**src/rtl/pwm_pkg.sv**
```systemverilog
// rtl/pwm_pkg.sv - shared constants and state type for the PWM capture block
package pwm_pkg;

    typedef enum logic [1:0] {
        IDLE    = 2'd0,
        SYNC    = 2'd1,
        MEASURE = 2'd2
    } pwm_state_e;

    localparam int PWM_CNT_W      = 16;
    localparam int PWM_TIMEOUT    = 1024;
    // Period of the companion PWM output generator, in clk cycles.
    localparam int PWM_GEN_PERIOD = 255;

endpackage

```
**src/rtl/pwm_edge_detect.sv**
```systemverilog
// rtl/pwm_edge_detect.sv - two-flop synchroniser plus previous-value flop with edge strobes
module pwm_edge_detect (
    input  logic clk,
    input  logic rstn,
    input  logic pwm_in,
    output logic s2_o,
    output logic rise_o,
    output logic fall_o
);

    logic s1_q;
    logic s2_q;
    logic prev_q;

    always_ff @(posedge clk) begin
        if (!rstn) begin
            s1_q   <= 1'b0;
            s2_q   <= 1'b0;
            prev_q <= 1'b0;
        end else begin
            s1_q   <= pwm_in;
            s2_q   <= s1_q;
            prev_q <= s2_q;
        end
    end

    // Both edges come from the same s2/prev pair, so rise and fall share one latency.
    assign s2_o   = s2_q;
    assign rise_o = s2_q & ~prev_q;
    assign fall_o = ~s2_q & prev_q;

endmodule

```
**src/rtl/pwm_capture.sv**
```systemverilog
// rtl/pwm_capture.sv - PWM input decoder measuring high time and period rise-to-rise
module pwm_capture
    import pwm_pkg::*;
#(
    parameter int CNT_W   = PWM_CNT_W,
    parameter int TIMEOUT = PWM_TIMEOUT
) (
    input  logic             clk,
    input  logic             rstn,
    input  logic             pwm_in,
    input  logic             enable,
    input  logic             ack,
    output logic [CNT_W-1:0] high_time,
    output logic [CNT_W-1:0] period,
    output logic             valid,
    output logic             overrun,
    output logic             stuck
);

    localparam logic [CNT_W-1:0] TIMEOUT_C = CNT_W'(TIMEOUT);
    localparam logic [CNT_W-1:0] ONE_C     = CNT_W'(1);

    logic s2;
    logic rise;
    logic fall;

    pwm_edge_detect u_edge (
        .clk    (clk),
        .rstn   (rstn),
        .pwm_in (pwm_in),
        .s2_o   (s2),
        .rise_o (rise),
        .fall_o (fall)
    );

    pwm_state_e       state_q, state_d;
    logic [CNT_W-1:0] cnt_q, cnt_d;
    logic [CNT_W-1:0] hi_cnt_q, hi_cnt_d;

    logic             pub;
    logic [CNT_W-1:0] pub_period;
    logic [CNT_W-1:0] pub_high;
    logic             pub_stuck;

    logic [CNT_W-1:0] high_time_q;
    logic [CNT_W-1:0] period_q;
    logic             valid_q;
    logic             overrun_q;
    logic             stuck_q;

    always_ff @(posedge clk) begin
        if (!rstn) begin
            state_q  <= IDLE;
            cnt_q    <= '0;
            hi_cnt_q <= '0;
        end else begin
            state_q  <= state_d;
            cnt_q    <= cnt_d;
            hi_cnt_q <= hi_cnt_d;
        end
    end

    always_comb begin
        state_d    = state_q;
        cnt_d      = cnt_q;
        hi_cnt_d   = hi_cnt_q;
        pub        = 1'b0;
        pub_period = '0;
        pub_high   = '0;
        pub_stuck  = 1'b0;
        if (!enable) begin
            state_d = IDLE;
            cnt_d   = '0;
        end else begin
            case (state_q)
                IDLE: state_d = SYNC;
                SYNC, MEASURE: begin
                    if (state_q == MEASURE && fall) begin
                        hi_cnt_d = cnt_q;
                    end
                    // SYNC only arms on a rise so a partial first pulse is never published.
                    if (rise) begin
                        if (state_q == MEASURE) begin
                            pub        = 1'b1;
                            pub_period = cnt_q;
                            pub_high   = hi_cnt_q;
                        end
                        cnt_d   = ONE_C;
                        state_d = MEASURE;
                    end else if (cnt_q == TIMEOUT_C) begin
                        pub       = 1'b1;
                        pub_stuck = 1'b1;
                        pub_high  = s2 ? '1 : '0;
                        cnt_d     = '0;
                        state_d   = SYNC;
                    end else begin
                        cnt_d = cnt_q + ONE_C;
                    end
                end
                default: state_d = IDLE;
            endcase
        end
    end

    always_ff @(posedge clk) begin
        if (!rstn) begin
            high_time_q <= '0;
            period_q    <= '0;
            valid_q     <= 1'b0;
            overrun_q   <= 1'b0;
            stuck_q     <= 1'b0;
        end else if (pub) begin
            high_time_q <= pub_high;
            period_q    <= pub_period;
            stuck_q     <= pub_stuck;
            valid_q     <= 1'b1;
            // A concurrent ack consumes the old record, so the overwrite is not an overrun.
            if (ack) begin
                overrun_q <= 1'b0;
            end else if (valid_q) begin
                overrun_q <= 1'b1;
            end
        end else if (ack) begin
            valid_q   <= 1'b0;
            overrun_q <= 1'b0;
        end
    end

    assign high_time = high_time_q;
    assign period    = period_q;
    assign valid     = valid_q;
    assign overrun   = overrun_q;
    assign stuck     = stuck_q;

endmodule

```
**config.mk**
```make
export PLATFORM = asap7
export DESIGN_NAME = pwm_capture
export DESIGN_NICKNAME = d
export VERILOG_FILES = /design/src/rtl/pwm_pkg.sv /design/src/rtl/pwm_edge_detect.sv /design/src/rtl/pwm_capture.sv
export SDC_FILE = /design/constraint.sdc
export NUM_CORES = 1
export LEC_CHECK = 0
export BUFFER_PORTS_ARGS = -buffer_cell BUFx2_ASAP7_75t_R
export CAP_MARGIN = 20
export CELL_PAD_IN_SITES_DETAIL_PLACEMENT = 1
export CELL_PAD_IN_SITES_GLOBAL_PLACEMENT = 1
export CORE_UTILIZATION = 40
export CORNER = WC
export CTS_BUF_LIST = BUFx16f_ASAP7_75t_R
export CTS_CLUSTER_SIZE = 12
export DETAILED_ROUTE_END_ITERATION = 16
export PLACE_DENSITY_LB_ADDON = 0.3
export SLEW_MARGIN = 10
export SYNTH_ARGS = -nofsm -noshare
export SYNTH_HDL_FRONTEND = slang
export SYNTH_SLANG_ARGS = --single-unit
```
**constraint.sdc**
```tcl
# times in ps, capacitances in fF
create_clock -name clk -period 560 [get_ports clk]
set_input_delay 56 -clock clk [delete_from_list [all_inputs] [get_ports clk]]
set_output_delay 56 -clock clk [all_outputs]
set_load 1 [all_outputs]
```
==> flow_results.org, run 1 <==
** Pwr
- Power density over the cells :: 5407 mW/mm2
- Largest vdd supply drop :: 2699 uV
- Total power for the finished layout comes to 293.1 uW.
- Static leakage power :: 0.7783 uW

** Clock tree
- Clock tree root driver cell :: BUFx16f_ASAP7_75t_R
- Clock Sink Count :: 72
- Clock insertion delay at the later pin of the skew report :: 66 ps
- Counting the buffers created by CTS gives 9.
- Post-CTS repair changed the size of 0 cells.
- Buffers added to address setup during post-CTS repair amount to 0.
- TritonCTS built the clock tree.
- Clock-pin slew was measured on the worst setup and hold paths at 16 ps.
- CTS H-tree depth :: 3
- Largest buffer count on any clock path :: 2
- Hold buffers post-CTS :: 0

** Global routing
- Entering global routing, the biggest net connects 34 pins.
- The via count of the first global-routing pass was 2998.
- Overall Global Routing Usage :: 6.616%
- Wire length of the first global-routing pass :: 1.439 mm
- Summed over all layers, the global routing overflow is 0.

** Logic synthesis
- For this run, the register share of the synthesized area comes to 42.87%.
- Post-Synthesis Net Count :: 378
- For this run, the number of Yosys warnings is 1.
- Dividing the synthesized area by the synthesized cell count gives 0.1313 um2.
- The cell area that synthesis handed to floorplanning was 48.97 um2.
- Counting every instance in the synthesized netlist gives 373.
- The netlist uses 33 different library cells.
- Sorting the synthesized cells by area gives the leading types as DFFHQNx1_ASAP7_75t_R 43%, NAND2x1_ASAP7_75t_R 5.9%, OAI21x1_ASAP7_75t_R 5.5%.
- The share of synthesized area in the top cell type comes to 42.87%.
- Post-synthesis register bit count :: 72
- Cell type with the highest aggregate area in the netlist :: DFFHQNx1_ASAP7_75t_R

** Detailed routing
- Dividing the detail-routed via count by the number of cells gives 6.545.
- After detailed routing, the number of remaining DRC violations is 0.
- After the first detailed-routing iteration, the DRC count stood at 73.
- After detailed routing, the average wire length per cell comes to 1.845 um.
- The count of nets left with antenna violations once routing finished came out at 0.
- After detailed routing, the total wire length is 867 um.
- Vias after detailed routing :: 3076
- Count of TritonRoute iterations in the first routing pass :: 4

** Die
- Placeable core region :: 119.0 um2
- The floorplan step defined a die boundary enclosing 170.7 um2.
- From bottom edge to top edge, the die measures 13.07 um.
- For this configuration, the core starts out at a cell density of 41.16%.
- The initialized floorplan defines 40 standard-cell rows.
- During I/O placement, the number of pins put on the boundary was 40.
- Chip width :: 13.07 um

** STA
- Summed over all failing endpoints, the final setup total negative slack is 0 ps.
- Based on the critical path, the design can be clocked at up to 2.087 GHz.
- Final setup skew :: 5.420 ps
- Final number of hold-violating endpoints :: 0
- Share of the clock period used by the worst path :: 85.57%
- Crit path time final :: 479.2 ps
- Setup repair after global routing left no endpoint under its margin.
- On the final layout, the worst hold slack is 22.04 ps.
- At the pin with the least slew margin, the transition time is 198.6 ps.
- The worst pin sits at a relative slew slack of 37.94%.
- The final max-slew violation count came to 0.
- Setup violations remaining at the end of the flow were counted as 0.

** Status
- The flow ran to the end, and the final reports show no timing, DRC or antenna violations.

** Critical path
- In this design, the stage delay of the slowest critical-path cell is 121 ps.
- Startpoint of the worst register-to-register path :: cnt_q[1]$_SDFFE_PN0P_
- The critical path is of the reg -> reg type.
- Critical path's most frequent cell :: AND5x1_ASAP7_75t_R
- Maximum fanout along the worst path :: 16
- Worst endpoint required time :: 612 ps
- Reg-to-reg critical path endpoint :: period[12]$_SDFFE_PN0P_
- Worst reg-to-reg setup slack :: 81 ps
- Arr. time, crit path :: 531 ps
- The number of cells on the worst reg-to-reg path is 6.
- STA classifies the critical path endpoint as a flop.
- The signal on the critical path passes through AND4x1, AND5x1, AND5x1, OR3x1, BUFx3, OAI22x1.
- Cell with the largest stage delay on the worst path :: DFFHQNx1_ASAP7_75t_R
- STA classifies the critical path startpoint as a flop.

** Run
- Number of max-cap violations :: 0

** Final layout
- The area growth from synthesis to layout is 10.69%.
- The layout has 738 filler cells.
- Multi-input gate area in the final layout :: 20.97 um2
- Fraction of layout instances using a drive strength above 1 :: 31.03%
- Summing all flip-flop and latch instances after layout gives 21.00 um2.
- Post-Layout Inst Area :: 54.21 um2
- The number of antenna diodes in the final layout is 0.
- For this run, the post-layout net count is 390.

** Worst hold path
- The worst hold path terminates at u_edge.s1_q$_SDFF_PN0_.
- Launch instance of the worst min-delay path :: pwm_in
- Counting instances, the worst hold path has a depth of 2.
- The min-delay analysis places its worst path in the category in -> reg.

** Placed design
- At the end of routability-driven placement, the weighted congestion stood at 0.5274.
- Once detailed placement completed, the half-perimeter wirelength came to 624.1 um.
- Once placement finished, the instance area stood at 50.29 um2.
- Count of input and output buffers :: 39
[cells in the mapped netlist]
library cell,number
DFFHQNx1_ASAP7_75t_R,72
INVx1_ASAP7_75t_R,57
NAND2x1_ASAP7_75t_R,33
BUFx2_ASAP7_75t_R,30
AND3x1_ASAP7_75t_R,23
OAI21x1_ASAP7_75t_R,23
OA21x2_ASAP7_75t_R,19
OA211x2_ASAP7_75t_R,18
OAI22x1_ASAP7_75t_R,16
AND2x2_ASAP7_75t_R,9
BUFx6f_ASAP7_75t_R,9
OR3x1_ASAP7_75t_R,9
OR4x1_ASAP7_75t_R,7
AO21x1_ASAP7_75t_R,6
NOR2x1_ASAP7_75t_R,4
OR4x2_ASAP7_75t_R,4
XNOR2x1_ASAP7_75t_R,4
AND4x1_ASAP7_75t_R,3
AND5x1_ASAP7_75t_R,3
AOI21x1_ASAP7_75t_R,3
BUFx3_ASAP7_75t_R,3
OR5x1_ASAP7_75t_R,3
AND3x2_ASAP7_75t_R,2
AO32x1_ASAP7_75t_R,2
BUFx12f_ASAP7_75t_R,2
OR2x2_ASAP7_75t_R,2
AND4x2_ASAP7_75t_R,1
AOI211x1_ASAP7_75t_R,1
BUFx4f_ASAP7_75t_R,1
BUFx5_ASAP7_75t_R,1
OA22x2_ASAP7_75t_R,1
OR2x4_ASAP7_75t_R,1
XOR2x2_ASAP7_75t_R,1
[cell type report]
type | instances | share of cell area [%]
clock buffers | 11 | 6.509
repair buffers | 47 | 6.455
well taps | 80 | 4.303
flip-flops and latches | 72 | 38.73
clock inverters | 5 | 0.7262
multi-input cells | 198 | 38.68
inverters | 57 | 4.599
[worst max-delay path by stage]
stage                                     start                      end  slack [ps]  depth (start not counted)
after floorplan           cnt_q[1]$_SDFFE_PN0P_    cnt_q[9]$_SDFFE_PN0P_         116                          8
after global routing      cnt_q[1]$_SDFFE_PN0P_  period[13]$_SDFFE_PN0P_          66                          6
after global placement    cnt_q[1]$_SDFFE_PN0P_  period[13]$_SDFFE_PN0P_          91                          6
after detailed placement  cnt_q[1]$_SDFFE_PN0P_   period[7]$_SDFFE_PN0P_          92                          6
after CTS                 cnt_q[1]$_SDFFE_PN0P_  period[12]$_SDFFE_PN0P_          82                          6
final                     cnt_q[1]$_SDFFE_PN0P_  period[12]$_SDFFE_PN0P_          81                          6
[worst max-delay path, delay by kind of cell, from the launching register on]
| kind | cells | cell delay (ps) |
|---|---|---|
| DFF | 1 | 121 |
| AOI/OAI and AO/OA | 1 | 33 |
| and+or+nand+nor | 4 | 237 |
| buffers and inverters | 1 | 65 |
[cells in the final DEF (no fill, tap or decap), drive strengths merged, types with 6 or more instances in the layout]
cell | synthesis | final
AND3 | 25 | 25
INV | 57 | 62
DFFHQN | 72 | 72
OR3 | 9 | 9
AND2 | 9 | 9
BUF | 46 | 58
OA211 | 18 | 18
OAI22 | 16 | 16
OR4 | 11 | 11
OAI21 | 23 | 23
AO21 | 6 | 6
OA21 | 19 | 19
NAND2 | 33 | 33
[where the power goes]
| group | internal [uW] | switching (uW) |
|---|---|---|
| Clock | 108 | 54.2 |
| Sequential | 122 | 0.888 |
| Combinational | 2.55 | 5.12 |
| Total | 232 | 60.3 |
[cell families after synthesis]
group | Yosys count | share of synthesized area (%)
xor+xnor | 5 | 1.756
simple gates | 104 | 19.65
compound gates | 89 | 21.41
flops | 72 | 42.87
buf+inv | 103 | 14.32
[stage by stage]
stage	utilization (%)	worst slack, ps	std cells
2_1_floorplan	-	115.6	373
5_1_grt	45.56	65.88	470
4_1_cts	45.56	81.66	470
6_report	45.56	80.80	470
3_5_place_dp	42.27	91.92	454
3_3_place_gp	42.27	90.55	454
[sequential cells by signal (all words and copies together) (netlist names)]
register	cells
cnt_q	16
hi_cnt_q	16
high_time	16
period	16
state_q	2
overrun	1
stuck	1
u_edge.prev_q	1
u_edge.s1_q	1
u_edge.s2_o	1
valid	1
[routing by layer]
| metal | GRT usage [%] | vias to the layer above | wire length, um |
|---|---|---|---|
| M2 | 15.56 | 1690 | 377 |
| M5 | 2.188 | 0 | 28 |
| M1 | - | 1250 | - |
| M7 | 0 | - | 0 |
| M3 | 12.23 | 103 | 400 |
| M6 | 0 | 0 | 0 |
| M4 | 2.571 | 33 | 59 |
Power figures use the tool's default switching activity.
==> run 2: changes to the inputs <==
--- a/config.mk
+++ b/config.mk
@@ -14,6 +14,7 @@
 export CTS_BUF_LIST = BUFx16f_ASAP7_75t_R
 export CTS_CLUSTER_SIZE = 12
 export DETAILED_ROUTE_END_ITERATION = 16
+export MAX_ROUTING_LAYER = M5
 export PLACE_DENSITY_LB_ADDON = 0.3
 export SLEW_MARGIN = 10
 export SYNTH_ARGS = -nofsm -noshare
==> run 2 against run 1 <==
Critical path depth is the same. Register-to-register slack about the same. Hold slack hardly changed. Core utilization is 0.28 points lower. Sequential power hardly changed. Final area shrank 0.62%. Largest cell class unchanged. Critical endpoint is now period[9]$_SDFFE_PN0P_. First-iteration DRC count fell by 30%. Non-clock buffer count is the same. Final cell count unchanged. Clock skew shrank 0.49 ps.
==> flow_results.org, run 2 (synthesis results as in run 1) <==
** Final layout
- Most common library cell in the layout ignoring fill and taps :: DFFHQNx1_ASAP7_75t_R
- The total number of nets in the final design was 390 (unchanged).
- Fraction of layout instances using a drive strength above 1 :: 31.03% (unchanged)
- Layout overhead on the synthesized area :: 10.00%
- Non-filler cells, final :: 470 (unchanged)
- The filler cell count in the final layout is 729 (-1.2%).
- Top library cells by usage in the layout, fill and taps aside :: 72 x DFFHQNx1_ASAP7_75t_R, 57 x INVx1_ASAP7_75t_R, 44 x BUFx2_ASAP7_75t_R
- The antenna cell count is 0 (unchanged).

** Global routing
- The pin count of the biggest net entering global routing was 34 (unchanged).
- Total overflow reported by the global router :: 0 (unchanged)
- The all-layer global routing usage came to 8.651% (+2.0 points).
- M4 usage :: 2.357% (-0.21 points)
- The first-pass GRT wire length was 1.430 mm (-0.63%).
- The global routing M2 resource utilization was 15.88% (+0.33 points).
- Routing usage on M3 :: 12.17% (-0.055 points)
- Most crowded layer after global routing :: M2
- The via count of the first global-routing pass came to 2897 (-3.4%).

** Placed design
- The number of buffer cells added on primary ports was 39 (unchanged).
- The instance count after placement with tap cells included is 454 (unchanged).
- The worst setup slack after placement came to 90.00 ps (-1.925 ps).
- Global placement routability congestion :: 0.5513 (+4.5%)
- Post-detailed-placement half-perimeter wirelength :: 617.9 um (-0.99%)

** STA
- The final-layout worst hold slack is 22.09 ps (+0.04590 ps).
- The shortest period the worst path allows is 479.1 ps (-0.1336 ps).
- Share of the clock period used by the worst path :: 85.55% (about the same)
- The highest clock rate came to 2.087 GHz (about the same).
- The number of hold-slack violations in the final timing report was 0 (unchanged).
- Final setup skew :: 4.927 ps (-0.4930 ps)
- The sum of negative setup slack is 0 ps (unchanged).
- The smallest setup slack after layout was 80.94 ps (+0.1336 ps).
- Number of setup violations in the final report :: 0 (unchanged)
- The final max-slew violation count came to 0 (unchanged).
- The transition time at the pin with the least slew margin is 205.0 ps (+6.407 ps).
- Slew margin rel. :: 35.93% (-2.0 points)
- RSZ-0062 raised after global routing :: no

** Clock tree
- The post-CTS setup buffer count was 0 (unchanged).
- Largest buffer count on any clock path :: 2 (unchanged)
- The number of gates resized after cts is 0 (unchanged).
- Clock insertion delay at the later pin of the skew report :: 66 ps (about the same)
- Hold buffers post-CTS :: 0 (unchanged)
- Clock tree root driver cell :: BUFx16f_ASAP7_75t_R
- Clock-pin slew of the registers on the worst-case setup and hold paths :: 15 ps (about the same)
- Clock buffer count from CTS :: 9 (unchanged)
- The number of levels the H-tree was split into was 3 (unchanged).
- TritonCTS built the clock tree.
- The number of clock sinks came to 72 (unchanged).

** Pwr
- Sw Share :: 20.72% (+0.16 points)
- The net switching power figure is 58.25 uW (-3.3%).
- Power density over the cells :: 5219 mW/mm2 (-3.5%)
- Static leakage power :: 0.7702 uW (-1.0%)
- The internal power is 222.1 uW (-4.3%).
- The logic gate share of total power came to 2.9% (about the same).
- Clock power share :: 53.4% (-2.0 points)
- The peak supply drop came to 3299 uV (+22%).
- Share of power burned in registers :: 43.6% (+1.8 points)
- Sum of internal, switching and leakage power :: 281.1 uW (-4.1%)

** Critical path
- Cell with the largest stage delay on the worst path :: DFFHQNx1_ASAP7_75t_R
- The worst setup path is captured at a flop.
- In this design, the critical path's most frequently occurring cell is AND5x1_ASAP7_75t_R.
- Startpoint-to-endpoint class of the critical path :: reg -> reg
- Arr. time, crit path :: 531 ps (about the same)
- The endpoint required time on the critical path is 612 ps (about the same).
- The cell family contributing the most delay on the critical path is simple AND/OR/NAND/NOR gates.
- CP Launch Type :: flop
- CP bufs+invs :: 1 (unchanged)
- Maximum fanout along the worst path :: 16 (unchanged)
- Traced cell by cell, the critical path runs through AND4x1, AND5x1, AND5x1, OR3x1, BUFx3, OAI22x1.
- The maximum cell stage delay along the critical path was 121 ps (about the same).

** Run
- Number of max-cap violations :: 0 (unchanged)

** Detailed routing
- # DRC :: 0 (unchanged)
- The DRC violation total after the first TritonRoute iteration was 51 (-30%).
- The total number of vias is 3046 (-0.98%).
- The total wire length after detailed routing came to 866 um (-0.12%).
- Count of TritonRoute iterations in the first routing pass :: 2 (-2)
- The post-detailed-route via-to-cell ratio is 6.481 (-0.98%).
- Wirelength per Cell :: 1.843 um (-0.12%)
- The count of antenna-violating nets left after detailed routing came to 0 (unchanged).

** Die
- Effective utilization at floorplan :: 41.16% (unchanged)
- The number of ports placed on the die boundary was 40 (unchanged).
- The width of the die came to 13.07 um (unchanged).
- The floorplan core area came to 119.0 um2 (unchanged).
- The die span in y came to 13.07 um (unchanged).
- FP Rows :: 40 (unchanged)
- DIE AREA :: 170.7 um2 (unchanged)

** Worst hold path
- Class of the tightest hold or removal check :: in -> reg

** Status
- Result of the run :: finished, final reports clean
run 2: changes by cell type in the layout (fill, tap and decap cells not counted):
cell                 before  now
INVx2_ASAP7_75t_R         2    4
INVx5_ASAP7_75t_R         2    0
BUFx16f_ASAP7_75t_R      11   10
INVx3_ASAP7_75t_R         1    2
run 2: layer usage:
layer	wire length, um	part of all wire [%]
M7	0	0
M4	56	6.5
M5	26	3.0
M2	378	44
M3	404	47
M6	0	0
run 2: path summary, 6_finish.rpt:
kind | from | to | slack, ps | depth (start not counted)
hold / removal | pwm_in | u_edge.s1_q$_SDFF_PN0_ | 22 | 2
setup reg to reg | cnt_q[1]$_SDFFE_PN0P_ | period[9]$_SDFFE_PN0P_ | 81 | 6
hold reg to reg | u_edge.s1_q$_SDFF_PN0_ | u_edge.s2_o$_SDFF_PN0_ | 73 | 1
setup / recovery | cnt_q[1]$_SDFFE_PN0P_ | period[9]$_SDFFE_PN0P_ | 81 | 6
run 2: area by class of cell:
type,instances,area (um2),share of cell area (%)
sequential,72,21.00,38.97
multi-input combinational,198,20.97,38.92
timing repair buffer,47,3.499,6.495
clock buffer,10,3.208,5.954
inverter,57,2.493,4.628
tap,80,2.333,4.330
clock inverter,6,0.3791,0.7037
run 2: power groups by stage:
stage          Sequential, uW  Combinational, uW  Clock [uW]
2_1_floorplan             125               9.21           0
3_3_place_gp              126               8.15           0
3_5_place_dp              126               8.24           0
4_1_cts                   123               8.26         152
5_1_grt                   123               8.67         156
6_report                  123               8.22         150
run 2: through the flow:
step,cell area [um2],utilization [%]
2_1_floorplan,48.97,-
3_3_place_gp,50.29,42.27
3_5_place_dp,50.29,42.27
4_1_cts,53.87,45.28
5_1_grt,53.87,45.28
6_report,53.87,45.28
==> run 3: changes to the inputs <==
--- a/config.mk
+++ b/config.mk
@@ -5,6 +5,7 @@
 export SDC_FILE = /design/constraint.sdc
 export NUM_CORES = 1
 export LEC_CHECK = 0
+export ABC_AREA = 1
 export BUFFER_PORTS_ARGS = -buffer_cell BUFx2_ASAP7_75t_R
 export CAP_MARGIN = 20
 export CELL_PAD_IN_SITES_DETAIL_PLACEMENT = 1
==> run 3 against run 2 <==
Power grew 1.9%. Synthesized cell count grew 7.5%. Register-to-register slack gained 18 ps. Critical path type unchanged.
==> flow_results.org, run 3 <==
** Clock tree
- CTS H-tree depth :: 3 (unchanged)
- The maximum count of clock buffers along a single path came to 2 (unchanged).
- Clock insertion delay at the later pin of the skew report :: 66 ps (about the same)
- The post-CTS setup buffer count was 0 (unchanged).
- Clock-pin slew of the registers on the worst-case setup and hold paths :: 15 ps (about the same)
- Clock Sink Count :: 72 (unchanged)
- Post-CTS resize count :: 0 (unchanged)
- Clock tree root driver cell :: BUFx16f_ASAP7_75t_R
- Clock buffer count from CTS :: 9 (unchanged)
- TritonCTS clock tree :: done
- The number of hold-repair buffers added at the cts stage came to 0 (unchanged).

** Die
- DIE HEIGHT :: 13.25 um (+1.4%)
- Chip width :: 13.25 um (+1.4%)
- The starting utilization of the core area is 40.90% (-0.27 points).
- The number of ports placed on the die boundary came to 40 (unchanged).
- FP Rows :: 41 (+2.5%)
- Placeable core region :: 123.7 um2 (+4.0%)
- DIE AREA :: 175.5 um2 (+2.8%)

** Critical path
- Worst Setup End Kind :: flop
- The maximum cell stage delay along the critical path came to 94 ps (-26 ps).
- Cell with the largest stage delay on the worst path :: DFFHQNx1_ASAP7_75t_R
- Startpoint-to-endpoint class of the critical path :: reg -> reg
- In this run the critical register-to-register path is launched from state_q[1]$_SDFFE_PN0P_.
- In this run the worst setup path terminates at high_time[8]$_SDFFE_PN0P_.
- Cell chain of the critical path :: INVx1, AND3x1, NAND2x2, INVx3, AOI21x1, BUFx5, NAND2x1, AOI21x1
- The endpoint required time on the critical path is 613 ps (about the same).
- The worst path arrival time was 514 ps (-17 ps).
- Reg-to-reg critical path endpoint :: high_time[8]$_SDFFE_PN0P_
- Cell depth of the worst flop-to-flop path :: 8 (+2)
- CP Launch Type :: flop
- Counting stages on the worst path, the most repeated cell is AOI21x1_ASAP7_75t_R.
- The highest fanout seen on the critical path was 33 (+17).
- The slack of the worst reg-to-reg path came to 99 ps (+18 ps).
- Worst Setup SP :: state_q[1]$_SDFFE_PN0P_

** Run
- Number of max-cap violations :: 0 (unchanged)

** Logic synthesis
- Total standard cell area after synthesis :: 50.61 um2 (+3.3%)
- Ranking of synthesized cells by area :: DFFHQNx1_ASAP7_75t_R 41%, AOI21x1_ASAP7_75t_R 16%, NAND2x1_ASAP7_75t_R 12%
- Syn avg cell area :: 0.1262 um2 (-3.9%)
- Sequential element share of the synthesized area :: 41.49% (-1.4 points)
- For this run, the leading register cell type out of synthesis is DFFHQNx1_ASAP7_75t_R.
- Yosys instantiated no cell more often than DFFHQNx1_ASAP7_75t_R.
- The fraction of registers with async set/reset was 0% (unchanged).
- The number of storage elements in the synthesis netlist was 72 (unchanged).
- The Yosys warning count was 1 (unchanged).
- Fraction of synthesized cell area taken by the top area cell type :: 41.49% (-1.4 points)
- Post-synthesis instance total :: 401 (+7.5%)
- The biggest area contributor in the post-synthesis netlist is DFFHQNx1_ASAP7_75t_R.
- Post-Synthesis Net Count :: 406 (+7.4%)
- The commonest cells after synthesis are 72 x DFFHQNx1_ASAP7_75t_R, 71 x AOI21x1_ASAP7_75t_R, 69 x NAND2x1_ASAP7_75t_R.
- The count of cell types in the netlist was 28 (-15%).

** Detailed routing
- Vias after detailed routing :: 3109 (+2.1%)
- Via count normalized by instance count :: 5.877 (-9.3%)
- WL final :: 883 um (+2.0%)
- Wirelength per Cell :: 1.669 um (-9.4%)
- The iteration count of the initial detailed-routing pass was 2 (unchanged).
- The DRC violation total after the first TritonRoute iteration was 43 (-16%).
- # DRC :: 0 (unchanged)
- The count of antenna-violating nets left after detailed routing was 0 (unchanged).

** Placed design
- The final weighted congestion in routability-driven placement is 0.5467 (-0.83%).
- Count of input and output buffers :: 39 (unchanged)
- The worst setup slack after placement was 106.0 ps (+16.01 ps).
- The post-detailed-placement half-perimeter wirelength is 646.6 um (+4.6%).

** STA
- Slew margin rel. :: 24.73% (-11 points)
- Share of the clock period used by the worst path :: 82.30% (-3.3 points)
- The final max-slew violation count is 0 (unchanged).
- RSZ-0062 raised after global routing :: no
- Number of setup violations in the final report :: 0 (unchanged)
- The shortest period the worst path allows came to 460.9 ps (-18.20 ps).
- Crit path setup slack, layout :: 99.14 ps (+18.20 ps)
- The sum of negative setup slack came to 0 ps (unchanged).
- The final-layout worst hold slack is 23.19 ps (+1.097 ps).
- Final number of hold-violating endpoints :: 0 (unchanged)
- Worst-Margin Slew :: 240.9 ps (+35.86 ps)
- Final setup skew :: 5.128 ps (+0.2007 ps)
- Timing-limited maximum frequency :: 2.170 GHz (+3.9%)

** Pwr
- The leakage power summed over all cells was 0.7428 uW (-3.6%).
- The total power consumption of the routed design is 286.6 uW (+1.9%).
- The total power density per cell area is 4869 mW/mm2 (-6.7%).
- Largest vdd supply drop :: 3423 uV (+3.8%)

** Final layout
- The filler cell count in the final layout came to 817 (+12%).
- The share of post-route cells with drive strength above 1 is 18.34% (-13 points).
- Top library cells by usage in the layout, fill and taps aside :: 72 x DFFHQNx1_ASAP7_75t_R, 71 x AOI21x1_ASAP7_75t_R, 69 x NAND2x1_ASAP7_75t_R
- Antenna diode instance count :: 0 (unchanged)
- The area growth from synthesis to layout is 16.34%.
- The area of the multi-input gates is 25.33 um2 (+21%).
- The total number of nets in the final design is 447 (+15%).
- Most common library cell in the layout ignoring fill and taps :: DFFHQNx1_ASAP7_75t_R
- The sequential cell area is 21.00 um2 (unchanged).

** Status
- Result of the run :: finished, final reports clean

** Global routing
- The leftover overflow at the end of global routing was 0 (unchanged).
- Vias in the first global route :: 3252 (+12%)
- Overall Global Routing Usage :: 8.863% (+0.21 points)
- The first-pass GRT wire length is 1.526 mm (+6.7%).
- Maximum number of pins on one net before global-route repair :: 37 (+8.8%)

** Worst hold path
- The worst hold path belongs to the class in -> reg.
-- run 3: cell count changes after synthesis, moves of 7 or more --
cell	delta
AO21x1_ASAP7_75t_R	+15
OR4x1_ASAP7_75t_R	-7
AOI21x1_ASAP7_75t_R	+68
AND3x1_ASAP7_75t_R	-15
OA21x2_ASAP7_75t_R	-15
OAI21x1_ASAP7_75t_R	-18
OR3x1_ASAP7_75t_R	-8
INVx1_ASAP7_75t_R	+7
OA211x2_ASAP7_75t_R	-17
NOR2x1_ASAP7_75t_R	+36
OAI22x1_ASAP7_75t_R	-15
BUFx2_ASAP7_75t_R	-19
NAND2x1_ASAP7_75t_R	+36
-- run 3: power by group --
part / total (uW) / switching, uW / internal (uW)
Sequential: 122 / 0.405 / 121
Clock: 155 / 55.3 / 99.4
Combinational: 9.86 / 6.35 / 3.03
-- run 3: per-layer routing --
metal  up-vias  GRT usage [%]  routed length, um
M1        1343              -                  -
M2        1663          15.06                406
M3          74          13.11                412
M4          29          1.844                 30
M5           0          3.403                 34
M6           0              -                  0
M7           -              -                  0
-- run 3: how the worst min path moves through the flow --
stage,from,end,slack (ps),cells past startpoint
final,pwm_in,u_edge.s1_q$_SDFF_PN0_,23,2
after global routing,pwm_in,u_edge.s1_q$_SDFF_PN0_,20,2
after CTS,pwm_in,u_edge.s1_q$_SDFF_PN0_,21,2
after detailed placement,u_edge.s1_q$_SDFF_PN0_,u_edge.s2_o$_SDFF_PN0_,73,1
after global placement,u_edge.s1_q$_SDFF_PN0_,u_edge.s2_o$_SDFF_PN0_,74,1
after floorplan,rstn,stuck$_SDFFE_PN0P_,61,1
-- run 3: cells by family (layout without fill, tap and decap cells) --
| group | after synthesis | in the layout | share of synthesized area, % |
|---|---|---|---|
| buffers and inverters | 81 | 127 | 8.470 |
| AO/OA/AOI/OAI | 109 | 109 | 24.26 |
| flip-flops | 72 | 72 | 41.49 |
| XOR/XNOR | 1 | 1 | 0.3169 |
| AND/OR/NAND/NOR | 138 | 138 | 25.47 |
-- run 3: final cells by class --
class	count	share of cell area, %
Clock buffer	10	5.448
Clock inverter	6	0.8172
Inverter	66	5.077
Multi-Input combinational cell	248	43.02
Sequential cell	72	35.66
Tap cell	82	4.061
Timing Repair Buffer	45	5.919
-- run 3: worst max-delay path, delay by kind of cell, from the launching register on --
kind | cells | cell delay [ps]
AND/OR/NAND/NOR | 3 | 129
AO/OA/AOI/OAI | 2 | 50
buffers and inverters | 3 | 166
flip-flops | 1 | 94
-- run 3: stage by stage --
step | util (%) | instance area [um2] | std cells
floorplan | - | 50.61 | 401
global placement | 44.36 | 54.89 | 511
detailed placement | 44.36 | 54.89 | 511
CTS | 47.34 | 58.58 | 527
global route | 47.58 | 58.87 | 529
finish | 47.58 | 58.87 | 529
